**src/rtl/mips_pkg.sv**
```systemverilog
// Shared fetch-path types and constants for the single-cycle MIPS core.
// Imported by the fetch controller and its prefetch queue.
package mips_pkg;

  localparam logic [31:0] OPCODE_NOP_HALT  = 32'h0000_0000;
  localparam logic [31:0] PC_STEP          = 32'd4;
  localparam logic [31:0] RESET_PC_DEFAULT = 32'h0000_0000;

  typedef struct packed {
    logic [31:0] instr;
    logic [31:0] pc;
  } fetch_entry_t;

  typedef enum logic {
    ST_RUN  = 1'b0,
    ST_HALT = 1'b1
  } fetch_state_t;

endpackage

```
**src/rtl/fetch_queue.sv**
```systemverilog
// Synchronous prefetch FIFO of fetch_entry_t; the head is read straight
// from registered storage and forced to zero while the queue is empty.
module fetch_queue
  import mips_pkg::*;
#(
  parameter int DEPTH = 2
) (
  input  logic                       clk,
  input  logic                       reset,
  input  logic                       push,
  input  fetch_entry_t               push_data,
  input  logic                       pop,
  input  logic                       flush,
  output fetch_entry_t               head,
  output logic                       full,
  output logic                       empty,
  output logic [$clog2(DEPTH):0]     count
);

  localparam int AW = $clog2(DEPTH);
  localparam logic [AW:0] FULL_CNT = (AW + 1)'(DEPTH);

  fetch_entry_t  mem_reg [DEPTH];
  logic [AW-1:0] rd_ptr_reg;
  logic [AW-1:0] wr_ptr_reg;
  logic [AW:0]   count_reg;

  always_ff @(posedge clk) begin
    if (push) begin
      mem_reg[wr_ptr_reg] <= push_data;
    end
  end

  // Flush wins over push/pop: a redirect discards everything still queued.
  always_ff @(posedge clk) begin
    if (reset || flush) begin
      rd_ptr_reg <= '0;
      wr_ptr_reg <= '0;
      count_reg  <= '0;
    end else begin
      if (push) wr_ptr_reg <= wr_ptr_reg + 1'b1;
      if (pop)  rd_ptr_reg <= rd_ptr_reg + 1'b1;
      case ({push, pop})
        2'b10:   count_reg <= count_reg + 1'b1;
        2'b01:   count_reg <= count_reg - 1'b1;
        default: count_reg <= count_reg;
      endcase
    end
  end

  assign empty = (count_reg == '0);
  assign full  = (count_reg == FULL_CNT);
  assign count = count_reg;
  assign head  = empty ? '0 : mem_reg[rd_ptr_reg];

endmodule

```
**src/rtl/fetch_ctrl.sv**
```systemverilog
// Instruction-fetch sequencer: owns the PC, fills the prefetch queue from
// the combinational instruction memory and halts on an all-zero word.
module fetch_ctrl
  import mips_pkg::*;
#(
  parameter logic [31:0] RESET_PC = RESET_PC_DEFAULT,
  parameter int          DEPTH    = 2
) (
  input  logic        clk,
  input  logic        reset,
  output logic [31:0] imem_addr,
  input  logic [31:0] imem_data,
  input  logic        redirect_valid,
  input  logic [31:0] redirect_pc,
  output logic        instr_valid,
  output logic [31:0] instr,
  output logic [31:0] instr_pc,
  input  logic        instr_ready,
  output logic        halted
);

  localparam int AW = $clog2(DEPTH);

  fetch_state_t state_reg, state_next;
  logic [31:0]  pc_reg, pc_next;
  logic         q_push, q_pop, q_full, q_empty;
  logic         fetch_en;
  logic [AW:0]  count_unused;
  fetch_entry_t head, push_entry;

  assign q_pop    = instr_valid & instr_ready;
  assign fetch_en = (state_reg == ST_RUN) & ~redirect_valid & (~q_full | q_pop);
  assign q_push   = fetch_en & (imem_data != OPCODE_NOP_HALT);

  assign push_entry.instr = imem_data;
  assign push_entry.pc    = pc_reg;

  always_ff @(posedge clk) begin
    if (reset) begin
      state_reg <= ST_RUN;
      pc_reg    <= RESET_PC;
    end else begin
      state_reg <= state_next;
      pc_reg    <= pc_next;
    end
  end

  always_comb begin
    state_next = state_reg;
    pc_next    = pc_reg;
    if (redirect_valid) begin
      state_next = ST_RUN;
      pc_next    = {redirect_pc[31:2], 2'b00};
    end else if (fetch_en) begin
      // A zero word marks unmapped memory: stop fetching and hold the PC.
      if (imem_data == OPCODE_NOP_HALT) begin
        state_next = ST_HALT;
      end else begin
        pc_next = pc_reg + PC_STEP;
      end
    end
  end

  fetch_queue #(
    .DEPTH(DEPTH)
  ) u_queue (
    .clk      (clk),
    .reset    (reset),
    .push     (q_push),
    .push_data(push_entry),
    .pop      (q_pop),
    .flush    (redirect_valid),
    .head     (head),
    .full     (q_full),
    .empty    (q_empty),
    .count    (count_unused)
  );

  assign imem_addr   = pc_reg;
  assign instr_valid = ~q_empty;
  assign instr       = head.instr;
  assign instr_pc    = head.pc;
  assign halted      = (state_reg == ST_HALT);

endmodule

```
**config.mk**
```make
export PLATFORM = asap7
export DESIGN_NAME = fetch_ctrl
export DESIGN_NICKNAME = d
export VERILOG_FILES = /design/src/rtl/mips_pkg.sv /design/src/rtl/fetch_queue.sv /design/src/rtl/fetch_ctrl.sv
export SDC_FILE = /design/constraint.sdc
export NUM_CORES = 1
export LEC_CHECK = 0
export BUFFER_PORTS_ARGS = -buffer_cell BUFx2_ASAP7_75t_R
export CAP_MARGIN = 25
export CELL_PAD_IN_SITES_DETAIL_PLACEMENT = 0
export CELL_PAD_IN_SITES_GLOBAL_PLACEMENT = 2
export CORE_AREA = 1.5 1.5 20.1 20.3
export CORNER = BC
export CTS_CLUSTER_DIAMETER = 5
export CTS_CLUSTER_SIZE = 8
export DETAILED_ROUTE_END_ITERATION = 7
export DIE_AREA = 0 0 21.6 21.8
export PLACE_DENSITY = 0.86
export SETUP_SLACK_MARGIN = 15.0
export SLEW_MARGIN = 20
export SYNTH_ARGS = -nofsm -noshare
export SYNTH_HDL_FRONTEND = slang
export SYNTH_HIERARCHICAL = 1
export SYNTH_MINIMUM_KEEP_SIZE = 0
export SYNTH_SLANG_ARGS = --single-unit
```
**constraint.sdc**
```tcl
# times in ps, capacitances in fF
create_clock -name clk -period 390 [get_ports clk]
set_input_delay 19.5 -clock clk [delete_from_list [all_inputs] [get_ports clk]]
set_output_delay 19.5 -clock clk [all_outputs]
set_load 10 [all_outputs]
```
# == Yosys cells after proc, flatten, opt, wreduce, memory -nomap -nowiden ==
# Memories as Yosys holds them, arrays and structs flattened. A register that Yosys moved wholly into a read port is not among the register bits.
# Cells that the tools add are included.
# W data, S select, Z words.
# op_classes
n_addsub,5
n_eq_ne,4
muxes,9
n_bitwise,10
reduce_logical,10
# op_table
op,count
$mux W32,3
$mux W64,1
$add A32 B3 Y32 const B,1
$logic_not A32 Y1,1
$reduce_bool A32 Y1,1
$reduce_and A2 Y1,3
$not A1 Y1,5
$and A1 B1 Y1,4
$eq A2 B2 Y1 const B,2
$mux W1,4
$pmux W2 S2,1
$reduce_bool A2 Y1,2
$add A1 B1 Y1 const B,2
$add A2 B1 Y2 const B,1
$eq A2 B1 Y1 const B,1
$logic_not A2 Y1,1
$ne A2 B2 Y1 const B,1
$reduce_or A2 Y1,1
$sub A2 B1 Y2 const B,1
$logic_or A1 B1 Y1,1
$or A1 B1 Y1,1
# totals
ff_bits,37
mem_bits_rw,128
in_bits,68
out_inout_bits,98
word_cells,45
mem_count,1
# mem_list
name,words,width,rd,rd_clocked_by_memory_dff,wr,line_no,text
u_queue.mem_reg,2,64,1,1,1,fetch_queue.sv:23,fetch_entry_t mem_reg [DEPTH];

# == Longest topological paths before layout ==
# Gate-level depths: netlist (run 1).
# logic_depth
depth_word,8
mapped_depth,14
mapped_depth_nobuf,10

# == Cells and area by module ==
# The synthesis (run 1) kept the hierarchy.
# by_module_without_submodules
mod,n_inst,cells_each,area_each_um2,seq_area_each_um2
fetch_queue,1,653,86.489,38.783
fetch_ctrl,1,292,32.718,9.040

# == Worst setup path before layout (run 1) ==
# Ideal clock, no wire load.
# synth_path
kind,register to register
start,"reg u_queue.count_reg[0], in the netlist u_queue/count[0]"
end,mem u_queue/mem_reg[1][16] (netlist name)
setup_time_ps,15.2
t_arrival_ps,271.4
t_required_ps,374.8
slack_ps,103.4
stages_incl_launch_ff,15
n_path_buf,4
synth_period_minus_slack_ps,286.6
path_cell_list,DFFHQNx1 -> NAND2x1 -> BUFx2 -> INVx1 -> OA21x2 -> NOR3x1 -> NAND2x1 -> INVx1 -> BUFx2 -> INVx3 -> NOR2x2 -> BUFx12f -> BUFx12f -> NOR2x1 -> AO21x2
# synth_via
elab_chain_cells,8
elab_cells_between_ends,10
cone_classes,1 x eq/ne; 2 x mux; 6 x bitwise; 1 x reduce/logical
# synth_rtl
item,line_no,text
"start, declared",fetch_queue.sv:26,logic [AW:0] count_reg;
"start signal, assigned",fetch_queue.sv:44,2'b10: count_reg <= count_reg + 1'b1;
"start signal, assigned",fetch_queue.sv:45,2'b01: count_reg <= count_reg - 1'b1;
"start signal, assigned",fetch_queue.sv:46,default: count_reg <= count_reg;
$logic_not A2 Y1,fetch_queue.sv:51,assign empty = (count_reg == '0);
named net q_empty,fetch_ctrl.sv:26,"logic q_push, q_pop, q_full, q_empty;"
$not A1 Y1,fetch_ctrl.sv:80,assign instr_valid = ~q_empty;
$and A1 B1 Y1,fetch_ctrl.sv:31,assign q_pop = instr_valid & instr_ready;
$or A1 B1 Y1,fetch_ctrl.sv:32,assign fetch_en = (state_reg == ST_RUN) & ~redirect_valid & (~q_full | q_pop);
$and A1 B1 Y1,fetch_ctrl.sv:32,
$and A1 B1 Y1,fetch_ctrl.sv:33,assign q_push = fetch_en & (imem_data != OPCODE_NOP_HALT);
named net q_push,fetch_ctrl.sv:26,
$mux W1,fetch_queue.sv:29,if (push) begin
$mux W1 (implied by the code),fetch_queue.sv:30,mem_reg[wr_ptr_reg] <= push_data;
"end, declared",fetch_queue.sv:23,
# The timed path passes the listed nets, and every way through them passes these cells.

# == Final worst setup path (run 1) ==
# layout_path
start,"reg u_queue.count_reg[0], in the netlist u_queue/count[0]"
end,mem u_queue/mem_reg[0][44] (netlist name)
# layout_via
elab_chain_cells,8
elab_cells_between_ends,10
cone_classes,1 x eq/ne; 2 x mux; 6 x bitwise; 1 x reduce/logical
# layout_rtl
item,line_no
$logic_not A2 Y1,fetch_queue.sv:51
named net q_empty,fetch_ctrl.sv:26
$not A1 Y1,fetch_ctrl.sv:80
$and A1 B1 Y1,fetch_ctrl.sv:31
$or A1 B1 Y1,fetch_ctrl.sv:32
$and A1 B1 Y1,fetch_ctrl.sv:32
$and A1 B1 Y1,fetch_ctrl.sv:33
$mux W1,fetch_queue.sv:29
$mux W1 (implied by the code),fetch_queue.sv:30
# The timed path passes the listed nets, and every way through them passes these cells.

==> impl_metrics.json, run 1 <==
{
  "nets": 1333,
  "rr_worst_depth": 11,
  "num_vias": 9214,
  "yosysTopAreaCellShare_pct": 40.1,
  "core_um2": 346,
  "period_minus_slack_ps": 319,
  "dp_slack_ps": 65.4,
  "clock_skew_ps": 5.24,
  "synth_area_per_cell_um2": 0.126,
  "finalWeightedCongestion": 0.528,
  "synth_area_um2": 119,
  "r2r-start": "u_queue/count[0]$_SDFFE_PP0P_",
  "multi_input_area_um2": 58.4,
  "io_buffers": 161,
  "cts_post_setup_buffers_inserted": 0,
  "r2r_end": "u_queue/mem_reg[0][44]$_DFFE_PP_",
  "clock-root-buffer": "BUFx4",
  "setup_viol": 0,
  "wl_m3_um": 1340,
  "setup_tns_ps": 0,
  "totalWireLength_um": 2870,
  "slew_viol_final": 0,
  "instances_no_fill": 1416,
  "worstHoldStart": "redirect_pc[18]",
  "max-vdd-ir-drop_uv": 3130,
  "regArea_um2": 47.9,
  "rows": 69,
  "fin_crit_sh_pct": 81.9,
  "finalHoldViolCount": 0,
  "wl_m2_um": 1230,
  "ant_nets": 0,
  "rsz0062_at_grt": "no",
  "grt_pass1_wl_um": 4380,
  "leakage_uw": 0.0907,
  "grt_pass1_vias": 8457,
  "cp-start-kind": "flip-flop",
  "yosysSeqAreaShare_pct": 40.1,
  "crit_type": "reg -> reg",
  "cts_max_path_buffers": 2,
  "cts_num_sinks": 164,
  "cts_tree": "built",
  "hold_path_class": "in -> reg",
  "die_h_um": 21.8,
  "layout_commonest_cell": "BUFx2",
  "maxCapViolations": 0,
  "critPathCaptureType": "flip-flop",
  "critical_path.max_fanout": 42,
  "slew_headroom_pct": 56.3,
  "grt_usage_pct": 7.25,
  "dpl.cell_count": 1196,
  "synth_seq_cells": 164,
  "antenna_cells": 0,
  "async_flop_share_pct": 0,
  "total_power_uw": 2040,
  "layout-drive-gt1-share_pct": 46.9,
  "largest_reg_flops": 128,
  "status": "finished clean",
  "cts_buffers": 17,
  "max_freq_ghz": 3.13,
  "grt_start_max_net_pins": 65,
  "clk_pin_slew_ps": 16,
  "synth_cells": 945,
  "drt_iter0_markers": 186,
  "dp_hpwl_um": 1930,
  "regToRegSetupSlack_ps": 71,
  "dr_wl_m4_um": 233,
  "fill_cells": 1780,
  "final_cell_mix": "350 x BUFx2, 163 x DFFHQNx1, 142 x NOR2x1",
  "clk_latency_ps": 64,
  "h-tree-depth": 4,
  "power_density_nw_per_um2": 13700,
  "initial_core_util_pct": 34.4,
  "tightest_slew_ps": 140,
  "critical_path_arrival_ps": 374,
  "synth_top_area_cell": "DFFHQNx1",
  "setup_slack_ps": 70.6,
  "cp.required_ps": 444,
  "ctsResizeCount": 0,
  "io_pins": 166,
  "overflow": 0,
  "drc": 0,
  "ys.flop_type": "DFFHQNx1",
  "ys_warn_count": 33,
  "via_per_inst": 6.51,
  "yosys-top-cells-area": "DFFHQNx1 40%, NOR2x1 10%, OA211x2 7.3%, AO21x1 6.5%, NAND2x1 5.5%",
  "min_to": "imem_addr[18]$_SDFFE_PP0P_",
  "die-area_um2": 471,
  "fp.dieW_um": 21.6,
  "synth_cell_type_count": 38,
  "routedWlPerCell_um": 2.02,
  "hold_path_depth": 4,
  "area_delta_synth_final_pct": 25.3,
  "firstDrtPassIters": 2
}
==> how the worst max path moves through the flow <==
stage                                  start                               end  cells past startpoint  slack [ps]
2_1_floorplan  u_queue/count[0]$_SDFFE_PP0P_  u_queue/mem_reg[1][16]$_DFFE_PP_                     14         103
3_3_place_gp                    imem_data[5]  u_queue/mem_reg[1][25]$_DFFE_PP_                     11          69
3_5_place_dp                    imem_data[5]  u_queue/mem_reg[1][36]$_DFFE_PP_                     11          65
4_1_cts        u_queue/count[0]$_SDFFE_PP0P_  u_queue/mem_reg[1][31]$_DFFE_PP_                     11          85
5_1_grt        u_queue/count[0]$_SDFFE_PP0P_  u_queue/mem_reg[0][44]$_DFFE_PP_                     11          61
6_report       u_queue/count[0]$_SDFFE_PP0P_  u_queue/mem_reg[0][44]$_DFFE_PP_                     11          71
==> routing by layer <==
| layer | GRT usage (%) | vias to the layer above | share of wire (%) |
|---|---|---|---|
| M1 | - | 3791 | - |
| M2 | 17.0 | 4918 | 43 |
| M3 | 14.1 | 416 | 47 |
| M4 | 2.40 | 89 | 8.1 |
| M5 | 1.83 | 0 | 2.4 |
| M6 | 0 | 0 | 0 |
| M7 | 0 | - | 0 |
==> cells by family (layout without fill, tap and decap cells) <==
family	after synthesis	after routing	share of synthesized area (%)
DFF	164	164	40.1
xor gates and xnor gates	5	5	0.673
AOI/OAI and AO/OA	284	284	25.0
buffers and inverters	185	513	10.8
and+or+nand+nor	306	306	23.3
other	1	6	0.0367
==> synth_stat cells, types with 9 or more instances <==
cell      number
NAND2x1       75
BUFx12f       13
AND2x2         9
AO21x1        88
BUFx2         34
OR2x2         14
BUFx3         14
DFFHQNx1     164
NOR2x1       142
AO21x2        56
OR3x1         18
OA21x2        32
OA211x2       75
INVx1        118
AOI21x1       11
OR4x1         17
==> critical path, stage by stage, from the launching register on <==
cell and delay [ps]:
DFFHQNx1 50, NAND2x1 12, INVx1 10, OA21x2 20, NOR3x1 28, NAND2x1 21
INVx1 22, AND2x4 37, BUFx6f 37, NOR2x1 12, AO21x1 13, BUFx2 13
==> report_power, final <==
| group | switching, uW | total [uW] | internal (uW) |
|---|---|---|---|
| registers | 80.8 | 868 | 787 |
| logic | 245 | 490 | 246 |
| clock network | 277 | 682 | 404 |
| total | 603 | 2040 | 1440 |
==> cell type report <==
| type | count | area share (%) |
|---|---|---|
| inverters | 119 | 3.50 |
| clock inverters | 8 | 0.849 |
| repair buffers | 362 | 18.1 |
| flip-flops and latches | 164 | 32.0 |
| clock buffers | 24 | 3.57 |
| multi-input cells | 595 | 39.1 |
| well taps | 138 | 2.69 |
| tie cells | 6 | 0.176 |
==> metrics by stage <==
step / instance area, um2 / util [%] / hold slack, ps
floorplan: 119 / - / 23.1
global placement: 129 / 37.3 / 37.2
detailed placement: 129 / 37.3 / 37.6
CTS: 149 / 43.1 / 0.0996
global route: 149 / 43.2 / 0.0741
finish: 149 / 43.2 / 3.09
==> timing repair <==
action | CTS | global route
hold buffers | 183 | 5
setup endpoints to repair | 0 | 0
hold endpoints to repair | 95 | 5
Power figures use the tool's default switching activity.
==> run 2, diff against run 1 <==
Settings changed: CORE_AREA 1.5 1.5 20.1 20.3 to 1.5 1.5 20.7 20.9, DIE_AREA 0 0 21.6 21.8 to 0 0 22.2 22.4, PLACE_DENSITY 0.86 to 0.84.
Clock period 390 ps to 260 ps, I/O delays scaled along.
==> run 2 against run 1 <==
Against the previous run: clock power up 51%; critical endpoint is now u_queue/mem_reg[1][18]$_DFFE_PP_; setup slack worse by 53 ps; first-iteration DRC count up 4.3%; core utilization up 0.16 points; sequential cell count unchanged; die area up 5.6%; clock-buffer cell count unchanged; sequential power up 51%; cell count up 4.2%.
==> impl_metrics.json, run 2 (synthesis gave the netlist of run 1 again) <==
{
  "status": "finished clean",
  "total_power_uw": 3130,
  "clk_latency_ps": 64,
  "leakage_uw": 0.100,
  "antenna_cells": 0,
  "final_cell_mix": "320 x BUFx2, 163 x DFFHQNx1, 115 x INVx1",
  "area_delta_synth_final_pct": 33.5,
  "setup_viol": 0,
  "h-tree-depth": 4,
  "io_buffers": 161,
  "rows": 71,
  "fill_cells": 1856,
  "nets": 1388,
  "worstHoldStart": "redirect_pc[3]",
  "critical_path.max_fanout": 32,
  "clock_skew_ps": 4.32,
  "firstDrtPassIters": 3,
  "dpl.cell_count": 1223,
  "max_freq_ghz": 4.12,
  "routedWlPerCell_um": 2.04,
  "slew_viol_final": 0,
  "slew_headroom_pct": 63.3,
  "maxCapViolations": 0,
  "clock-root-buffer": "BUFx4",
  "max-vdd-ir-drop_uv": 6210,
  "grt_pass1_wl_um": 4580,
  "drt_iter0_markers": 194,
  "totalWireLength_um": 3010,
  "cp-start-kind": "flip-flop",
  "die_h_um": 22.4,
  "setup_tns_ps": 0,
  "startpoint": "u_queue/count[1]$_SDFFE_PP0P_",
  "critPathCaptureType": "flip-flop",
  "period_minus_slack_ps": 243,
  "largest_reg_flops": 128,
  "clk_pin_slew_ps": 14,
  "crit_type": "reg -> reg",
  "finalWeightedCongestion": 0.529,
  "fp.dieW_um": 22.2,
  "fin_crit_sh_pct": 93.3,
  "power_density_nw_per_um2": 19700,
  "ant_nets": 0,
  "grt_usage_pct": 7.20,
  "cts_tree": "built",
  "initial_core_util_pct": 32.4,
  "overflow": 0,
  "layout-drive-gt1-share_pct": 53.8,
  "via_per_inst": 6.40,
  "finalHoldViolCount": 0,
  "cp.required_ps": 315,
  "layout_commonest_cell": "BUFx2",
  "io_pins": 166,
  "cts_buffers": 17,
  "core_um2": 367,
  "cts_num_sinks": 164,
  "grt_start_max_net_pins": 81,
  "rsz0062_at_grt": "yes",
  "grt_pass1_vias": 8841,
  "instances_no_fill": 1475,
  "hold_path_class": "in -> reg",
  "die-area_um2": 497,
  "tightest_slew_ps": 118,
  "drc": 0,
  "num_vias": 9441,
  "critical_path_arrival_ps": 298,
  "cts_max_path_buffers": 2,
  "r2r-start": "u_queue/count[1]$_SDFFE_PP0P_",
  "dp_hpwl_um": 2080
}
## run 2: changes by cell type in the layout (fill, tap and decap cells not counted), moves of 4 or more
| cell | previous run | this run |
|---|---|---|
| NOR2x1 | 142 | 87 |
| NOR2x2 | 1 | 56 |
| NAND2x1 | 75 | 71 |
| NAND2x2 | 0 | 4 |
| BUFx3 | 6 | 84 |
| BUFx2 | 350 | 320 |
## run 2: critical path, cell delays in order, from the launching register on
cell,delay [ps]
DFFHQNx1,43
INVx2,12
AND2x2,15
OA21x2,21
NOR3x2,16
NAND2x2,13
INVx2,12
INVx4,9
NOR2x2,18
BUFx12f,23
NOR2x1,14
AO21x2,14
## run 2: what timing repair did
action	4_1_cts	5_1_grt
gates cloned	0	1
pin swaps	0	53
gates resized for setup	8	69
endpoints found under the hold margin	97	0
setup buffers	1	2
setup endpoints to repair	85	134
hold buffers	216	0
## run 2: stage by stage
stage	util, %	setup slack, ps	hold WS, ps	instance area [um2]
final	43.3	17.4	3.29	159
after global routing	43.3	10.9	0.891	159
after CTS	42.9	13.4	0.132	158
after detailed placement	36.7	5.81	30.6	135
after global placement	36.7	6.74	30.6	135
after floorplan	-	8.90	16.0	123
## run 2: per-layer routing
| metal | share of wire (%) | global-route usage [%] | up-vias | routed length, um |
|---|---|---|---|---|
| M4 | 8.5 | 2.60 | 86 | 257 |
| M1 | - | - | 3900 | - |
| M7 | 0 | 0 | - | 0 |
| M2 | 42 | 16.4 | 5008 | 1250 |
| M3 | 47 | 14.3 | 445 | 1430 |
| M5 | 2.4 | 1.73 | 2 | 71 |
| M6 | 0 | 0 | 0 | 0 |
## run 2: path summary, 6_finish.rpt
path / cells after the start / to / slack, ps
hold / removal: 5 / imem_addr[3]$_SDFFE_PP0P_ / 3
setup reg to reg: 11 / u_queue/mem_reg[1][18]$_DFFE_PP_ / 17
hold reg to reg: 1 / imem_addr[14]$_SDFFE_PP0P_ / 42
setup / recovery: 11 / u_queue/mem_reg[1][18]$_DFFE_PP_ / 17
## run 2: final cells by class
cell class	count	area, um2	share of cell area [%]
multi-input cells	595	62.0	38.9
flip-flops and latches	164	47.9	30.1
repair buffers	417	33.0	20.7
clock buffers	24	5.42	3.41
inverters	119	5.29	3.32
well taps	142	4.14	2.60
clock inverters	8	1.25	0.788
tie cells	6	0.262	0.165
## run 2: power by group
part / switching [uW] / internal (uW) / total [uW]
clock: 414 / 615 / 1030
sequential: 133 / 1180 / 1310
combinational: 390 / 401 / 791
total: 937 / 2200 / 3130
==> run 3, diff against run 2 <==
Settings changed: CORE_AREA 1.5 1.5 20.7 20.9 to 1.5 1.5 24.4 17.8, DIE_AREA 0 0 22.2 22.4 to 0 0 25.9 19.3, PLACE_DENSITY 0.84 to 0.85.
==> run 3 against run 2 <==
Against the previous run: cell count down 2.3%; die area rose by 0.52%; non-clock buffer count down 10; clock skew is 1.3 ps higher; clock-buffer cell count increased by 2; sequential power hardly changed; largest cell class unchanged.
==> impl_metrics.json, run 3 (synthesis gave the netlist of run 1 again) <==
{
  "status": "finished clean",
  "max-vdd-ir-drop_uv": 5440,
  "cp.required_ps": 314,
  "power_density_nw_per_um2": 21400,
  "whs_ps": 0.981,
  "io_pins": 166,
  "grt_start_max_net_pins": 65,
  "totalWireLength_um": 3060,
  "slew_viol_final": 0,
  "leakage_uw": 0.102,
  "finalWeightedCongestion": 0.544,
  "period_minus_slack_ps": 243,
  "critical_path_arrival_ps": 297,
  "crit_path_max_incr_delay_ps": 46,
  "cts_num_sinks": 164,
  "die-area_um2": 500,
  "cp-start-kind": "flip-flop",
  "final_cell_mix": "352 x BUFx2, 162 x DFFHQNx1, 115 x INVx1",
  "cts_tree": "built",
  "core_um2": 364,
  "overflow": 0,
  "grt_pass1_wl_um": 4610,
  "routedWlPerCell_um": 2.13,
  "crit_type": "reg -> reg",
  "grt_usage_pct": 7.30,
  "instances_no_fill": 1441,
  "clock-root-buffer": "BUFx8",
  "maxCapViolations": 0,
  "io_buffers": 161,
  "dpl.cell_count": 1198,
  "nets": 1378,
  "critical_path.max_fanout": 7,
  "setup_viol": 0,
  "rows": 59,
  "clock_skew_ps": 5.61,
  "fp.dieW_um": 25.9,
  "firstDrtPassIters": 4,
  "rsz0062_at_grt": "yes",
  "via_per_inst": 6.64,
  "tightest_slew_ps": 71.8,
  "setup_tns_ps": 0,
  "grt_pass1_vias": 8780,
  "slew_headroom_pct": 77.6,
  "largest_reg_flops": 128,
  "die_h_um": 19.3,
  "critPathBufInv": 1,
  "dp_hpwl_um": 2130,
  "ant_nets": 0,
  "finalHoldViolCount": 0,
  "layout_commonest_cell": "BUFx2",
  "hold_path_class": "in -> reg",
  "layout-drive-gt1-share_pct": 53.4,
  "drt_iter0_markers": 229,
  "drc": 0,
  "h-tree-depth": 4,
  "initial_core_util_pct": 32.8,
  "slowest_stage": "DFFHQNx1",
  "fin_crit_sh_pct": 93.6,
  "clk_pin_slew_ps": 12,
  "clk_latency_ps": 61,
  "antenna_cells": 0,
  "critPathCaptureType": "flip-flop",
  "num_vias": 9574,
  "max_freq_ghz": 4.11,
  "area_delta_synth_final_pct": 33.7,
  "cpLargestDelayFamily": "simple AND/OR/NAND/NOR gates",
  "cts_buffers": 17,
  "cp_cell_sequence": "OR4x2, OR4x2, OR3x1, OR4x1, OR3x1, AO32x1, BUFx2",
  "cts_max_path_buffers": 2
}
-- run 3: worst register-to-register path, stage by stage (launching register included) --
cell	delay (ps)
DFFHQNx1	46
OR4x2	37
OR4x2	41
OR3x1	27
OR4x1	31
OR3x1	21
AO32x1	21
BUFx2	13
-- run 3: worst paths after layout --
kind	cells after the start	slack [ps]	end	from
worst min register to register	1	41	imem_addr[17]$_SDFFE_PP0P_	imem_addr[17]$_SDFFE_PP0P_
worst min-delay path	5	1	imem_addr[19]$_SDFFE_PP0P_	redirect_pc[19]
worst max register to register	7	17	imem_addr[25]$_SDFFE_PP0P_	imem_addr[2]$_SDFFE_PP0P_
worst max-delay path	7	17	imem_addr[25]$_SDFFE_PP0P_	imem_addr[2]$_SDFFE_PP0P_
-- run 3: cell type report --
class / count / area [um2]
Fill cell: 1841 / 205
Inverter: 119 / 5.31
Tap cell: 118 / 3.44
Tie cell: 6 / 0.262
Multi-Input combinational cell: 595 / 61.9
Clock inverter: 6 / 0.539
Sequential cell: 164 / 47.9
Timing Repair Buffer: 407 / 32.4
Clock buffer: 26 / 7.63
-- run 3: per-layer routing --
metal	track usage (%)	wire length (um)	part of all wire (%)
M7	0	0	0
M6	0	0	0
M5	1.90	109	3.6
M4	2.61	240	7.8
M3	12.9	1300	42
M2	18.3	1410	46
-- run 3: stage by stage --
stage / instance area, um2 / util [%] / worst slack (ps) / power, uW
finish: 159 / 43.8 / 16.7 / 3410
global placement: 135 / 37.0 / 7.91 / 2050
floorplan: 123 / - / 8.90 / 1950
detailed placement: 135 / 37.0 / 5.00 / 2050
CTS: 157 / 43.2 / 15.9 / 3420
global route: 159 / 43.8 / 11.6 / 3500
-- run 3: power breakdown --
part           internal [uW]  switching, uW  leakage [uW]
Clock                    854            442       0.00805
Sequential              1180            133        0.0261
Combinational            406            391        0.0680
-- run 3: what timing repair did --
| action | CTS | global route |
|---|---|---|
| pin swaps | 0 | 7 |
| endpoints found under the hold margin | 95 | 2 |
| gates cloned | 0 | 1 |
| endpoints found under the setup margin | 64 | 97 |
| resized for setup | 6 | 19 |
| hold buffers | 195 | 2 |
| setup buffers | 1 | 12 |
